File: src/rtl/pattern_scan_ctrl_pkg.sv
// Shared state encoding and default sizing for the pattern scan controller.
package pattern_scan_ctrl_pkg;

  localparam int DATA_W_DEF = 16;
  localparam int PAT_W_DEF  = 4;
  localparam int CNT_W_DEF  = 5;

  typedef enum logic [1:0] {
    ST_IDLE  = 2'd0,
    ST_SHIFT = 2'd1,
    ST_DONE  = 2'd2
  } state_e;

endpackage

File: src/rtl/pattern_scan_ctrl_seq_detector_prog.sv
// Programmable serial sequence detector: shift history, fill tracking, compare.
module seq_detector_prog
  import pattern_scan_ctrl_pkg::*;
#(
  parameter int PAT_W = PAT_W_DEF
) (
  input  logic             clk,
  input  logic             clr,
  input  logic             clear,
  input  logic             en,
  input  logic             bit_in,
  input  logic [PAT_W-1:0] pattern,
  input  logic             overlap,
  output logic             match
);

  localparam int BS_W = $clog2(PAT_W + 1);

  logic [PAT_W-2:0] hist_q, hist_d;
  logic [BS_W-1:0]  seen_q, seen_d;
  logic [PAT_W-1:0] window;
  logic             full;

  always_comb begin
    window = {hist_q, bit_in};
    // A match needs PAT_W real bits, counting the one presented this cycle.
    full   = (32'(seen_q) + 32'd1) >= 32'(PAT_W);
    match  = en && full && (window == pattern);
  end

  always_comb begin
    hist_d = hist_q;
    seen_d = seen_q;
    if (clear) begin
      hist_d = '0;
      seen_d = '0;
    end else if (en) begin
      if (match && !overlap) begin
        hist_d = '0;
        seen_d = '0;
      end else begin
        hist_d = window[PAT_W-2:0];
        seen_d = (seen_q == BS_W'(PAT_W)) ? seen_q : seen_q + 1'b1;
      end
    end
  end

  always_ff @(posedge clk) begin
    if (!clr) begin
      hist_q <= '0;
      seen_q <= '0;
    end else begin
      hist_q <= hist_d;
      seen_q <= seen_d;
    end
  end

endmodule

File: src/rtl/pattern_scan_ctrl.sv
// Job sequencer: accepts a word + pattern, streams it MSB-first into the detector, tallies matches.
//   state    | meaning
//   ST_IDLE  | ready for a job, results of last job held
//   ST_SHIFT | one data bit presented to the detector per cycle
//   ST_DONE  | one-cycle completion pulse
module pattern_scan_ctrl
  import pattern_scan_ctrl_pkg::*;
#(
  parameter int DATA_W = DATA_W_DEF,
  parameter int PAT_W  = PAT_W_DEF,
  parameter int CNT_W  = CNT_W_DEF
) (
  input  logic              clk,
  input  logic              clr,
  input  logic              start_valid,
  output logic              start_ready,
  input  logic [DATA_W-1:0] data_in,
  input  logic [PAT_W-1:0]  pattern,
  input  logic              overlap,
  input  logic              abort,
  output logic              ser_out,
  output logic              busy,
  output logic              match_pulse,
  output logic [CNT_W-1:0]  match_cnt,
  output logic              found,
  output logic [CNT_W-1:0]  first_pos,
  output logic              done
);

  state_e             state_q;
  logic [DATA_W-1:0]  data_q;
  logic [PAT_W-1:0]   pat_q;
  logic               ovl_q;
  logic [CNT_W-1:0]   idx_q;
  logic [CNT_W-1:0]   cnt_q;
  logic [CNT_W-1:0]   first_q;
  logic               found_q;
  logic               ready_q;
  logic               busy_q;
  logic               pulse_q;
  logic               done_q;

  logic               det_clear;
  logic               det_en;
  logic               det_match;

  assign det_clear = (state_q == ST_IDLE) && start_valid;
  // The bit presented in an aborted cycle must not reach the detector.
  assign det_en    = (state_q == ST_SHIFT) && !abort;

  seq_detector_prog #(.PAT_W(PAT_W)) u_det (
    .clk     (clk),
    .clr     (clr),
    .clear   (det_clear),
    .en      (det_en),
    .bit_in  (data_q[DATA_W-1]),
    .pattern (pat_q),
    .overlap (ovl_q),
    .match   (det_match)
  );

  // data_q shifts in zeros, so its MSB is 0 whenever no bit is being presented.
  always_ff @(posedge clk) begin
    if (!clr) begin
      state_q <= ST_IDLE;
      data_q  <= '0;
      pat_q   <= '0;
      ovl_q   <= 1'b0;
      idx_q   <= '0;
      cnt_q   <= '0;
      first_q <= '0;
      found_q <= 1'b0;
      ready_q <= 1'b1;
      busy_q  <= 1'b0;
      pulse_q <= 1'b0;
      done_q  <= 1'b0;
    end else begin
      case (state_q)
        ST_IDLE: begin
          if (start_valid) begin
            data_q  <= data_in;
            pat_q   <= pattern;
            ovl_q   <= overlap;
            idx_q   <= '0;
            cnt_q   <= '0;
            first_q <= '0;
            found_q <= 1'b0;
            ready_q <= 1'b0;
            busy_q  <= 1'b1;
            pulse_q <= 1'b0;
            state_q <= ST_SHIFT;
          end
        end
        ST_SHIFT: begin
          if (abort) begin
            data_q  <= '0;
            pulse_q <= 1'b0;
            busy_q  <= 1'b0;
            ready_q <= 1'b1;
            state_q <= ST_IDLE;
          end else begin
            data_q  <= {data_q[DATA_W-2:0], 1'b0};
            pulse_q <= det_match;
            if (det_match) begin
              if (cnt_q != '1) cnt_q <= cnt_q + 1'b1;
              if (!found_q) begin
                found_q <= 1'b1;
                first_q <= idx_q;
              end
            end
            idx_q <= idx_q + 1'b1;
            if (idx_q == CNT_W'(DATA_W - 1)) begin
              busy_q  <= 1'b0;
              done_q  <= 1'b1;
              state_q <= ST_DONE;
            end
          end
        end
        ST_DONE: begin
          done_q  <= 1'b0;
          pulse_q <= 1'b0;
          ready_q <= 1'b1;
          state_q <= ST_IDLE;
        end
        default: begin
          state_q <= ST_IDLE;
          ready_q <= 1'b1;
          busy_q  <= 1'b0;
          done_q  <= 1'b0;
          pulse_q <= 1'b0;
        end
      endcase
    end
  end

  assign start_ready = ready_q;
  assign busy        = busy_q;
  assign ser_out     = data_q[DATA_W-1];
  assign match_pulse = pulse_q;
  assign match_cnt   = cnt_q;
  assign found       = found_q;
  assign first_pos   = first_q;
  assign done        = done_q;

endmodule

File: config.mk
export PLATFORM = ihp-sg13g2
export DESIGN_NAME = pattern_scan_ctrl
export DESIGN_NICKNAME = d
export VERILOG_FILES = /design/src/rtl/pattern_scan_ctrl_pkg.sv /design/src/rtl/pattern_scan_ctrl_seq_detector_prog.sv /design/src/rtl/pattern_scan_ctrl.sv
export SDC_FILE = /design/constraint.sdc
export NUM_CORES = 1
export LEC_CHECK = 0
export ABC_AREA = 1
export BUFFER_PORTS_ARGS = -buffer_cell sg13g2_buf_2
export CORE_MARGIN = 30
export CORE_UTILIZATION = 40
export CTS_BUF_LIST = sg13g2_buf_4
export CTS_CLUSTER_SIZE = 4
export DETAILED_ROUTE_END_ITERATION = 8
export MAX_ROUTING_LAYER = Metal4
export PLACE_DENSITY = 0.67
export SETUP_SLACK_MARGIN = 0.15
export SKIP_LAST_GASP = 1
export SLEW_MARGIN = 20
export SYNTH_ARGS = -nofsm -noshare
export SYNTH_HDL_FRONTEND = slang
export SYNTH_SLANG_ARGS = --single-unit
File: constraint.sdc
create_clock -name clk -period 3 [get_ports clk]
set_input_delay 0.45 -clock clk [delete_from_list [all_inputs] [get_ports clk]]
set_output_delay 0.45 -clock clk [all_outputs]
set_load 0.01 [all_outputs]
# After elaboration in Yosys (flattened, before gate mapping)
# Cells that the tools add are included.
dict set report word_totals {
  reg_bits 49
  inputBits 25
}
dict set report op_classes {
  add_sub_neg 4
  order_cmp 1
  eq_ne 15
  mux 36
  bitwise_logic 3
  reduce_logical 21
}
# cell count
set ops {}
lappend ops {{$mux 5} 8}
lappend ops {{$ge 32x3->1 const B} 1}
lappend ops {{$mux 16} 2}
lappend ops {{$pmux 16 s2} 1}
lappend ops {{$pmux 5 s2} 3}
lappend ops {{$add 5x1->5 const B} 2}
lappend ops {{$mux 1} 10}
lappend ops {{$ne 2x2->1 const B} 5}
lappend ops {{$reduce_and 2->1} 5}
lappend ops {{$reduce_and 5->1} 2}
lappend ops {{$mux 3} 3}
lappend ops {{$reduce_and 3->1} 3}
lappend ops {{$pmux 1 s2} 4}
lappend ops {{$mux 2} 3}
lappend ops {{$ne 2x1->1 const B} 3}
lappend ops {{$eq 5x4->1 const B} 1}
lappend ops {{$logic_and 1x1->1} 5}
lappend ops {{$ne 5x5->1 const B} 1}
lappend ops {{$add 3x1->4 const B} 1}
lappend ops {{$eq 4x4->1} 1}
lappend ops {{$pmux 2 s2} 1}
lappend ops {{$reduce_and 4->1} 1}
lappend ops {{$add 3x1->3 const B} 1}
lappend ops {{$eq 3x3->1 const B} 1}
lappend ops {{9 further kinds} 12}

# Longest topological paths before layout
# Gate-level depths: netlist (run 1).
dict set report logic_depth {
  ltp_word 7
  mapped_depth 11
  ltp_nobuf 10
}

# Hierarchy
# From an unflattened synthesis (run 1), not the netlist that was laid out.
dict set report hier_totals {
  hier_cells 286
  area_unflattened_um2 4395.7
}
# mod instances cells_per_inst area_per_inst_um2
set by_module_without_submodules {}
lappend by_module_without_submodules {pattern_scan_ctrl 1 229 3644.5}
lappend by_module_without_submodules {seq_detector_prog 1 57 751.2}

# Worst setup path after synthesis (run 1)
# OpenSTA, ideal clock, no wires.
dict set report synth_timing {
  path_type {input -> register}
  start {input port abort}
  end {register u_det.seen_q[1]}
  t_arrival_ns 1.116
  required_time_ns 2.879
  path_slack_ns 1.762
  path_stages 10
  path_buffers 1
  cell_sequence {nor3_2 -> nand2_1 -> nor2_2 -> nand3_1 -> buf_2 -> nand2_1 -> nand2_1 -> nand2_1 -> nand2_1 -> nor2b_1}
}
dict set report synth_between {
  elab_chain_len 7
  word_cells_on_any_way 8
}
# item line_no
set synth_lines {}
lappend synth_lines {{from (decl)} pattern_scan_ctrl.sv:20} ;# input logic abort,
lappend synth_lines {{$logic_not 1->1 (*)} pattern_scan_ctrl.sv:49} ;# assign det_en = (state_q == ST_SHIFT) && !abort;
lappend synth_lines {{$logic_and 1x1->1 (*)} pattern_scan_ctrl.sv:49}
lappend synth_lines {{$logic_and 1x1->1 (2 in a row)} pattern_scan_ctrl_seq_detector_prog.sv:28} ;# match = en && full && (window == pattern);
lappend synth_lines {{$logic_and 1x1->1} pattern_scan_ctrl_seq_detector_prog.sv:38} ;# if (match && !overlap) begin
lappend synth_lines {{$ne 2x1->1 (no line)} --}
lappend synth_lines {{$reduce_and 2->1 (no line)} --}
lappend synth_lines {{to (signal assigned)} pattern_scan_ctrl_seq_detector_prog.sv:54} ;# seen_q <= seen_d;
lappend synth_lines {{to (decl)} pattern_scan_ctrl_seq_detector_prog.sv:20} ;# logic [BS_W-1:0] seen_q, seen_d;
# Every way passes the cells marked *; elsewhere a longest branch is shown, timed or not.
# A chain may end at the register's enable or synchronous reset.

# Final worst setup path (run 1)
dict set report layout_timing {
  start {register state_q[1]}
  end {register data_q[4]}
}
dict set report layout_between {
  elab_chain_len 3
  word_cells_on_any_way 6
}
# item line_no
set layout_lines {}
lappend layout_lines {{from (decl)} pattern_scan_ctrl.sv:30} ;# state_e state_q;
lappend layout_lines {{from (signal assigned)} pattern_scan_ctrl.sv:65} ;# state_q <= ST_IDLE;
lappend layout_lines {{from (signal assigned)} pattern_scan_ctrl.sv:91} ;# state_q <= ST_SHIFT;
lappend layout_lines {{from (signal assigned)} pattern_scan_ctrl.sv:100} ;# state_q <= ST_IDLE;
lappend layout_lines {{$eq 2x1->1 / $logic_not 2->1 (equally long branches)} pattern_scan_ctrl.sv:78} ;# case (state_q)
lappend layout_lines {{$reduce_bool 2->1 (no line) / $ne 2x2->1 (equally long branches)} --}
lappend layout_lines {{$reduce_and 2->1 (no line)} --}
lappend layout_lines {{to (signal assigned)} pattern_scan_ctrl.sv:81} ;# data_q <= data_in;
lappend layout_lines {{to (signal assigned)} pattern_scan_ctrl.sv:102} ;# data_q <= {data_q[DATA_W-2:0], 1'b0};
lappend layout_lines {{to (decl)} pattern_scan_ctrl.sv:31} ;# logic [DATA_W-1:0] data_q;
# Several ways; a longest one is shown, not always the timed one.

==> results of run 1 <==
layout by cell type (no fill, tap or decap), types with 4 or more instances in the layout:
cell	synthesis	routed
a21oi_1	42	42
a22oi_1	16	16
buf_1	12	17
buf_2	2	40
buf_4	0	9
dfrbpq_1	49	49
inv_1	30	37
nand2_1	38	38
nand2_2	4	4
nand3_1	6	6
nor2_1	32	32
nor2b_1	4	4
nor3_1	8	8
o21ai_1	30	30
tiehi	1	49
worst max-delay path by stage:
stage                                        from                           end  slack [ns]  cells past startpoint
after floorplan                             abort  u_det.seen_q[1]$_SDFFE_PP0P_        1.76                     10
after global placement                      abort  u_det.seen_q[1]$_SDFFE_PP0P_        1.43                     10
after detailed placement              start_valid        data_q[4]$_SDFFE_PN0P_        1.39                      8
after CTS                 state_q[1]$_SDFFE_PN0P_        data_q[4]$_SDFFE_PN0P_        1.53                      9
after global routing      state_q[1]$_SDFFE_PN0P_        data_q[4]$_SDFFE_PN0P_        1.37                      9
final                     state_q[1]$_SDFFE_PN0P_        data_q[4]$_SDFFE_PN0P_        1.53                      9
per-layer routing:
| metal | global-route usage, % | share of wire [%] | vias up |
|---|---|---|---|
| Metal1 | - | - | 1144 |
| Metal2 | 10.4 | 53 | 868 |
| Metal3 | 7.43 | 46 | 20 |
| Metal4 | 0 | 1.2 | 0 |
| Metal5 | - | 0 | - |
cells by family (layout without fill, tap and decap cells):
logic type / count (synthesis) / in the layout / synth area share (%)
xor gates and xnor gates: 2 / 2 / 0.670
DFF: 49 / 49 / 55.4
other: 1 / 49 / 0.167
AOI/OAI and AO/OA: 89 / 89 / 19.4
and+or+nand+nor: 97 / 97 / 17.8
buffers and inverters: 46 / 105 / 6.53
registers in the layout, summed over array words and instances, names as in the netlist:
name	count
u_det.hist_q	3
data_q	16
first_pos	5
done	1
u_det.seen_q	3
ovl_q	1
busy	1
pat_q	4
match_cnt	5
idx_q	5
state_q	2
start_ready	1
found	1
match_pulse	1
final cells by class:
cell class              instances  area share [%]
clock buffers                   9            2.50
clock inverters                 7           0.728
inverters                      32            3.40
multi-input cells             188            31.4
flip-flops and latches         49            45.9
tie cells                      49            6.80
repair buffers                 57            9.29
power by group:
group / switching [W] / internal (W) / total, W
Clock: 0.000142 / 0.000118 / 0.000260
Combinational: 0.0000672 / 0.0000393 / 0.000107
Sequential: 0.0000136 / 0.000921 / 0.000935
Total: 0.000223 / 0.00108 / 0.00130
worst min-delay path: stages (launching register included):
cell and delay (ns):
dfrbpq_1 0.19, inv_1 0.03, a21oi_1 0.05
stage by stage:
step                      std cells  hold slack, ns  total power (W)  worst slack [ns]
after CTS                       391           0.304          0.00131              1.53
after detailed placement        375           0.289          0.00105              1.39
final                           391           0.300          0.00130              1.53
after global placement          375           0.285          0.00105              1.43
after global routing            391           0.316          0.00135              1.37
after floorplan                 332           0.270          0.00101              1.76
==> flow_summary.ini, run 1 <==
[grt]
grt_max_degree = 9
grt-ovfl-total = 0
grt_usage_pct = 6.07
grt_antenna_before_repair = 0
grt_pass1_wl_um = 13000
grt_pass1_vias = 2205

[sta]
timing.final.max_slew_violations = 0
drv_fanout = 0
worst_pin_slew_ns = 0.280
grt_setup_unrepaired = no
relSlewSlack_pct = 88.8
period_minus_slack_ns = 1.47
hold_viol = 0
setup_viol = 0
finalClockSkew_ns = 0.00178
tns_ns = 0
timing.final.crit_share_pct = 49.0
fmax_mhz = 680

[job]
maxCapViolCount = 0

[synth]
synth_seq_area_share_pct = 55.4
synth-main-ff-cell = dfrbpq_1
syn_area_mm2 = 0.00433
yosysMostFrequentCell = dfrbpq_1
yosysWarnings = 1
yosys.area.top_type_share_pct = 55.4
yosys-top-cells-count = dfrbpq_1, a21oi_1, nand2_1, nor2_1
synth.distinct_cells = 21
ys_ff_latch = 49
synth_top_cell_by_area = dfrbpq_1
ys_top_cells_by_area = dfrbpq_1, a21oi_1, nand2_1
syn_avg_cell_area_um2 = 15.3
syn_inst = 284

[setup_path]
cp.required_ns = 3.10
cp_cell_sequence = nor2_1, inv_1, nor2_1, nor2_1, buf_1, buf_1, buf_1, o21ai_1, a21oi_1
end_kind = register
path_class = reg2reg
crit_buf_inv = 4
crit_family = buffers and inverters
critPathMaxFanout = 8
crit_path_max_incr_delay_ns = 0.24
r2r_slack_ns = 1.53
reg2regPathDepth = 9
cp_slowest_cell = dfrbpq_1
rr_endpoint = data_q[4]$_SDFFE_PN0P_
worstPathArrival_ns = 1.58
critPathLaunchType = register
reg2reg_from = state_q[1]$_SDFFE_PN0P_

[status]
status = finished clean

[final_layout]
synthToLayoutAreaGrowth_pct = 20.7
fill_cells = 658
num-nets-final = 411
fin_util_pct = 49.5
fin_area_mm2 = 0.00523
multi_input_area_mm2 = 0.00164
n_antenna_cell = 0
seq_area_mm2 = 0.00240
layout-drive-gt1-share_pct = 14.6

[die]
die_h_um = 164
row_count = 27
initial_utilization_pct = 41.0
tap-cell-count = 0
die_x_um = 164
dieArea_mm2 = 0.0269
ioPinCount = 41
core_area_mm2 = 0.0106

[worst_hold_path]
whs_path_depth = 2
min-delay-start = pat_q[1]$_SDFFE_PN0P_
holdPathEnd = pat_q[1]$_SDFFE_PN0P_
hold_path_class = reg2reg

[cts]
clkTransAtPathRegs_ns = 0.05
clockRootBuffer = buf_4
cts_tree = done
worstSkewPairLatency_ns = 0.23
clock_sinks = 49
htree_levels = 3
cts_resized = 0
cts_buffer_depth = 2
cts_buffers = 9
cts_setup_buffers = 0
cts_hold_buf = 0

[route]
drt_pre_antenna_iters = 4
drc = 0
vias_per_cell = 5.20
drtIter0Drc = 85
totalWireLength_um = 8130
wire_per_inst_um = 20.8
wl_metal4_um = 101
wl_metal2_um = 4270
vias = 2032
detail-route-antenna-nets = 0
wl_metal3_um = 3760

[place]
hpwl_um = 6560
dpl-instance-area_mm2 = 0.00506
port_buffers = 40
gp_congestion = 0.620

[pwr]
power_density_mw_per_mm2 = 249
power.leakage_nw = 347
peakVddDrop_v = 0.00626
No activity file was read; power rests on OpenSTA's default activity.
==> run 2: changes to the inputs <==
--- a/config.mk
+++ b/config.mk
@@ -13,7 +13,7 @@
 export CTS_CLUSTER_SIZE = 4
 export DETAILED_ROUTE_END_ITERATION = 8
 export MAX_ROUTING_LAYER = Metal4
-export PLACE_DENSITY = 0.67
+export PLACE_DENSITY = 0.69
 export SETUP_SLACK_MARGIN = 0.15
 export SKIP_LAST_GASP = 1
 export SLEW_MARGIN = 20
==> constraint.sdc (replaced) <==
create_clock -name clk -period 1.3 [get_ports clk]
set_input_delay 0.195 -clock clk [delete_from_list [all_inputs] [get_ports clk]]
set_output_delay 0.195 -clock clk [all_outputs]
set_load 0.01 [all_outputs]
==> run 2 against run 1 <==
Compared with the run above:
- final area is 3.4% higher
- sequential share of layout area is 1.4 points lower
- register-to-register slack worse by 1.3 ns
- first-iteration DRC count stayed put
- sequential power is 130% higher
- maximum frequency is 33% higher
- hold slack worse by 0.14 ns
- combinational power is 150% higher
- critical path type unchanged
==> flow_summary.ini, run 2 (same netlist as run 1, synthesis figures left out) <==
[grt]
grt_antenna_before_repair = 0
grt_max_degree = 9
grt_usage_pct = 6.04
grt_pass1_vias = 2208
grt-ovfl-total = 0
grt_pass1_wl_um = 13200

[cts]
clockRootBuffer = buf_4
clkTransAtPathRegs_ns = 0.05
cts_tree = done
cts_buffers = 9
htree_levels = 3
worstSkewPairLatency_ns = 0.23
cts_buffer_depth = 2
cts_hold_buf = 0
clock_sinks = 49

[setup_path]
critPathLaunchType = register
cp_cell_sequence = inv_2, nor3_2, nand2_2, nor2_2, nand2_2, nand2_2, nand2_2, inv_2, nor2_2, nor3_2
crit_path_max_incr_delay_ns = 0.20
crit_path_start = state_q[0]$_SDFFE_PN0P_
end_kind = register
cp.required_ns = 1.40
reg2regPathDepth = 10
path_class = reg2reg
reg2reg_from = state_q[0]$_SDFFE_PN0P_
worstPathArrival_ns = 1.21
cp_slowest_cell = dfrbpq_2
critPathMaxFanout = 8
crit_top_cell = nand2_2

[route]
drtIter0Drc = 85
wl_metal3_um = 3620
wl_metal2_um = 4690
wire_per_inst_um = 20.9
drt_pre_antenna_iters = 4
wl_metal4_um = 128
detail-route-antenna-nets = 0
drc = 0
vias = 2106
totalWireLength_um = 8440
vias_per_cell = 5.21

[die]
die_x_um = 164
dieArea_mm2 = 0.0269
core_area_mm2 = 0.0106
ioPinCount = 41
initial_utilization_pct = 41.0
die_h_um = 164
tap-cell-count = 0
row_count = 27

[final_layout]
largest_reg_flops = 16
fin_util_pct = 51.1
layout_commonest_cell = tiehi
n_antenna_cell = 0
layout-drive-gt1-share_pct = 20.5
synthToLayoutAreaGrowth_pct = 24.9
largest_register = data_q
seq_area_mm2 = 0.00241
fin_area_mm2 = 0.00541
fill_cells = 641
multi_input_area_mm2 = 0.00170
mostFrequentLayoutCells = tiehi, buf_2, dfrbpq_1, a21oi_1
num-nets-final = 424

[sta]
fmax_mhz = 903
setup_viol = 0
grt_setup_unrepaired = yes
finalClockSkew_ns = 0.00533
drv_fanout = 0
period_minus_slack_ns = 1.11
timing.final.max_slew_violations = 0
timing.final.crit_share_pct = 85.2
tns_ns = 0
relSlewSlack_pct = 92.0
hold_viol = 0
worst_pin_slew_ns = 0.201

[worst_hold_path]
whs_path_depth = 3
min-delay-start = clr
hold_path_class = in2reg

[place]
port_buffers = 40
dpl-instance-area_mm2 = 0.00513
gp_congestion = 0.609
hpwl_um = 6780

[pwr]
power.leakage_nw = 338
peakVddDrop_v = 0.00553
power_density_mw_per_mm2 = 562

[status]
status = finished clean

[job]
maxCapViolCount = 0
run 2: changes by cell type in the layout (fill, tap and decap cells not counted), moves of 3 or more:
cell,change
nor3_1,-3
nor2_1,-7
dfrbpq_2,+5
nor3_2,+3
nor2_2,+7
dfrbpq_1,-5
buf_1,+5
buf_2,+7
run 2: power breakdown:
group	switching, W	total (W)	internal [W]
registers	0.0000326	0.00216	0.00213
clock network	0.000341	0.000613	0.000272
logic	0.000165	0.000267	0.000102
total	0.000539	0.00304	0.00250
run 2: final cells by class:
class	instances	share of cell area, %
flip-flops and latches	49	44.5
clock inverters	7	0.704
clock buffers	9	2.41
tie cells	49	6.57
inverters	32	3.32
repair buffers	70	11.1
multi-input cells	188	31.4
run 2: path summary, 6_finish.rpt:
check	to	slack (ns)
setup / recovery	first_pos[4]$_SDFFE_PN0P_	0.19
hold reg to reg	match_cnt[2]$_SDFFE_PN0P_	0.30
hold / removal	pat_q[1]$_SDFFE_PN0P_	0.16
setup reg to reg	first_pos[4]$_SDFFE_PN0P_	0.19
run 2: metal layers:
metal	GRT usage [%]	share of wire (%)	vias to the layer above
Metal1	-	-	1170
Metal2	10.9	56	913
Metal3	6.87	43	23
Metal4	0.135	1.5	0
Metal5	-	0	-
run 2: critical path: cells and delay by family, from the launching register on:
kind                   cells  cell delay, ns
DFF                        1            0.20
and+or+nand+nor            8            0.67
buffers and inverters      2            0.11
run 2: per-stage QoR:
step / power [W] / setup slack [ns] / std cells / hold slack (ns)
3_5_place_dp: 0.00244 / 0.0840 / 384 / 0.293
4_1_cts: 0.00305 / 0.157 / 400 / 0.152
6_report: 0.00304 / 0.192 / 404 / 0.161
2_1_floorplan: 0.00234 / 0.300 / 332 / 0.270
3_3_place_gp: 0.00243 / 0.157 / 384 / 0.285
5_1_grt: 0.00315 / 0.115 / 404 / 0.148
run 2: repair_timing:
item                                    in CTS  in global routing
endpoints found under the setup margin      16                 36
pin swaps                                    0                  6
gates resized for setup                      3                 22
setup buffers                                0                  4
==> run 3: changes to the inputs <==
--- a/config.mk
+++ b/config.mk
@@ -12,6 +12,7 @@
 export CTS_BUF_LIST = sg13g2_buf_4
 export CTS_CLUSTER_SIZE = 4
 export DETAILED_ROUTE_END_ITERATION = 8
+export GPL_TIMING_DRIVEN = 0
 export MAX_ROUTING_LAYER = Metal4
 export PLACE_DENSITY = 0.69
 export SETUP_SLACK_MARGIN = 0.15
==> run 3 against run 2 <==
Compared with the run above:
- sequential share of layout area decreased by 1.9 points
- final area increased by 4.1%
- maximum frequency decreased by 3.7%
- sequential power about the same
- first-iteration DRC count increased by 94%
- via count increased by 7.9%
- final cell count increased by 3.2%
- non-clock buffer count increased by 13
- critical path depth unchanged
- register-to-register slack got worse by 0.04 ns
- combinational power increased by 13%
- count of clock-buffer cells in the layout unchanged
- largest power group unchanged
- critical path type unchanged
==> flow_summary.ini, run 3 (same netlist as run 1, synthesis figures left out) <==
[cts]
cts_buffers = 9
cts_tree = done
clkTransAtPathRegs_ns = 0.05
clockRootBuffer = buf_4
clock_sinks = 49
htree_levels = 3
cts_buffer_depth = 2
cts_hold_buf = 0
worstSkewPairLatency_ns = 0.24

[route]
vias = 2273
drc = 0
detail-route-antenna-nets = 0
drtIter0Drc = 165
wl_metal4_um = 301
totalWireLength_um = 9240
wl_metal2_um = 4780
drt_pre_antenna_iters = 4
wl_metal3_um = 4160
wire_per_inst_um = 22.2
highest_layer = Metal4
vias_per_cell = 5.45

[setup_path]
cp_cell_sequence = inv_4, nor3_2, nand2_2, nor2_2, nand2_2, nand2_2, nand2_2, buf_2, nor2_2, nor3_2
path_class = reg2reg
worstPathArrival_ns = 1.26
crit_family = simple AND/OR/NAND/NOR gates
cp.required_ns = 1.42
cp.depth = 10
critPathLaunchType = register
end_kind = register
crit_path_max_incr_delay_ns = 0.22
critPathMaxFanout = 7
crit_buf_inv = 2
cp_slowest_cell = dfrbpq_2
crit_top_cell = nand2_2
reg2regPathDepth = 10

[sta]
timing.final.max_slew_violations = 0
period_minus_slack_ns = 1.15
worst_pin_slew_ns = 0.220
grt_setup_unrepaired = yes
hold_viol = 0
setup_viol = 0
relSlewSlack_pct = 91.2
timing.final.crit_share_pct = 88.4
fmax_mhz = 870
drv_fanout = 0
finalClockSkew_ns = 0.00422

[die]
die_h_um = 164
core_area_mm2 = 0.0106
tap-cell-count = 0
ioPinCount = 41
dieArea_mm2 = 0.0269
die_x_um = 164
initial_utilization_pct = 41.0
row_count = 27

[place]
gp_congestion = 0.608
port_buffers = 39
dpl-instance-area_mm2 = 0.00512
place_inst = 383
hpwl_um = 6980

[grt]
grt_usage_pct = 6.54
grt_max_degree = 9
grt_pass1_wl_um = 14000
grt-ovfl-total = 0
grt_pass1_vias = 2288
grt_antenna_before_repair = 0

[pwr]
power.leakage_nw = 331
power_density_mw_per_mm2 = 547
peakVddDrop_v = 0.00563

[final_layout]
largest_reg_flops = 16
fin_area_mm2 = 0.00564
mostFrequentLayoutCells = tiehi, buf_2, dfrbpq_1, a21oi_1, inv_1
layout_commonest_cell = tiehi
fin_util_pct = 53.3
synthToLayoutAreaGrowth_pct = 30.0
layout-drive-gt1-share_pct = 23.0
largest_register = data_q
num-nets-final = 437
final_cells = 417
n_antenna_cell = 0

[worst_hold_path]
hold_path_class = in2reg
whs_path_depth = 3

[status]
status = finished clean

[job]
maxCapViolCount = 0
## run 3: cell types whose count changed in the layout (fill, tap and decap cells not counted), moves of 3 or more
| cell | previous run | this run |
|---|---|---|
| buf_1 | 22 | 30 |
| nor2_1 | 25 | 21 |
| a21oi_2 | 0 | 4 |
| dfrbpq_1 | 44 | 47 |
| nor2_2 | 8 | 12 |
| buf_8 | 0 | 5 |
| a21oi_1 | 42 | 38 |
| dfrbpq_2 | 5 | 2 |
## run 3: area by class of cell
type	count	area, um^2
tie cells	49	356
inverters	32	189
clock buffers	9	131
flip-flops and latches	49	2400
clock inverters	7	38.1
plain buffers	14	138
repair buffers	69	639
fillers	620	4950
multi-input cells	188	1740
## run 3: worst paths after layout
path | from | to | slack (ns)
min reg2reg | pat_q[1]$_SDFFE_PN0P_ | pat_q[1]$_SDFFE_PN0P_ | 0.30
max reg2reg | state_q[0]$_SDFFE_PN0P_ | first_pos[3]$_SDFFE_PN0P_ | 0.15
max | state_q[0]$_SDFFE_PN0P_ | first_pos[3]$_SDFFE_PN0P_ | 0.15
min | pattern[3] | pat_q[3]$_SDFFE_PN0P_ | 0.16
## run 3: worst reg2reg max path: stages, from the launching register on
cell and delay [ns]:
dfrbpq_2 0.22, inv_4 0.03, nor3_2 0.13, nand2_2 0.08, nor2_2 0.08, nand2_2 0.08
nand2_2 0.07, nand2_2 0.13, buf_2 0.12, nor2_2 0.06, nor3_2 0.03
## run 3: repair_timing
action | in CTS | in global routing
pin swaps | 4 | 9
gates resized for setup | 14 | 35
endpoints found under the setup margin | 31 | 42
setup buffers | 8 | 10
gates cloned | 0 | 0
## run 3: power by group
group / total, W / internal [W] / switching [W]
Clock: 0.000624 / 0.000272 / 0.000352
Sequential: 0.00216 / 0.00213 / 0.0000334
Combinational: 0.000301 / 0.000122 / 0.000179
## run 3: per-layer routing
layer,GRT usage (%),up-vias
Metal1,-,1198
Metal2,11.5,1031
Metal3,7.58,44
Metal4,0.186,0
Metal5,-,-
## run 3: stage by stage
step           setup WS [ns]  setup TNS (ns)  hold slack, ns  power [W]
6_report               0.150               0           0.160    0.00308
5_1_grt               0.0669               0           0.142    0.00319
3_3_place_gp          0.0538               0           0.285    0.00242
2_1_floorplan          0.300               0           0.270    0.00234
4_1_cts                0.143               0           0.146    0.00307
3_5_place_dp         -0.0747          -0.411           0.288    0.00244
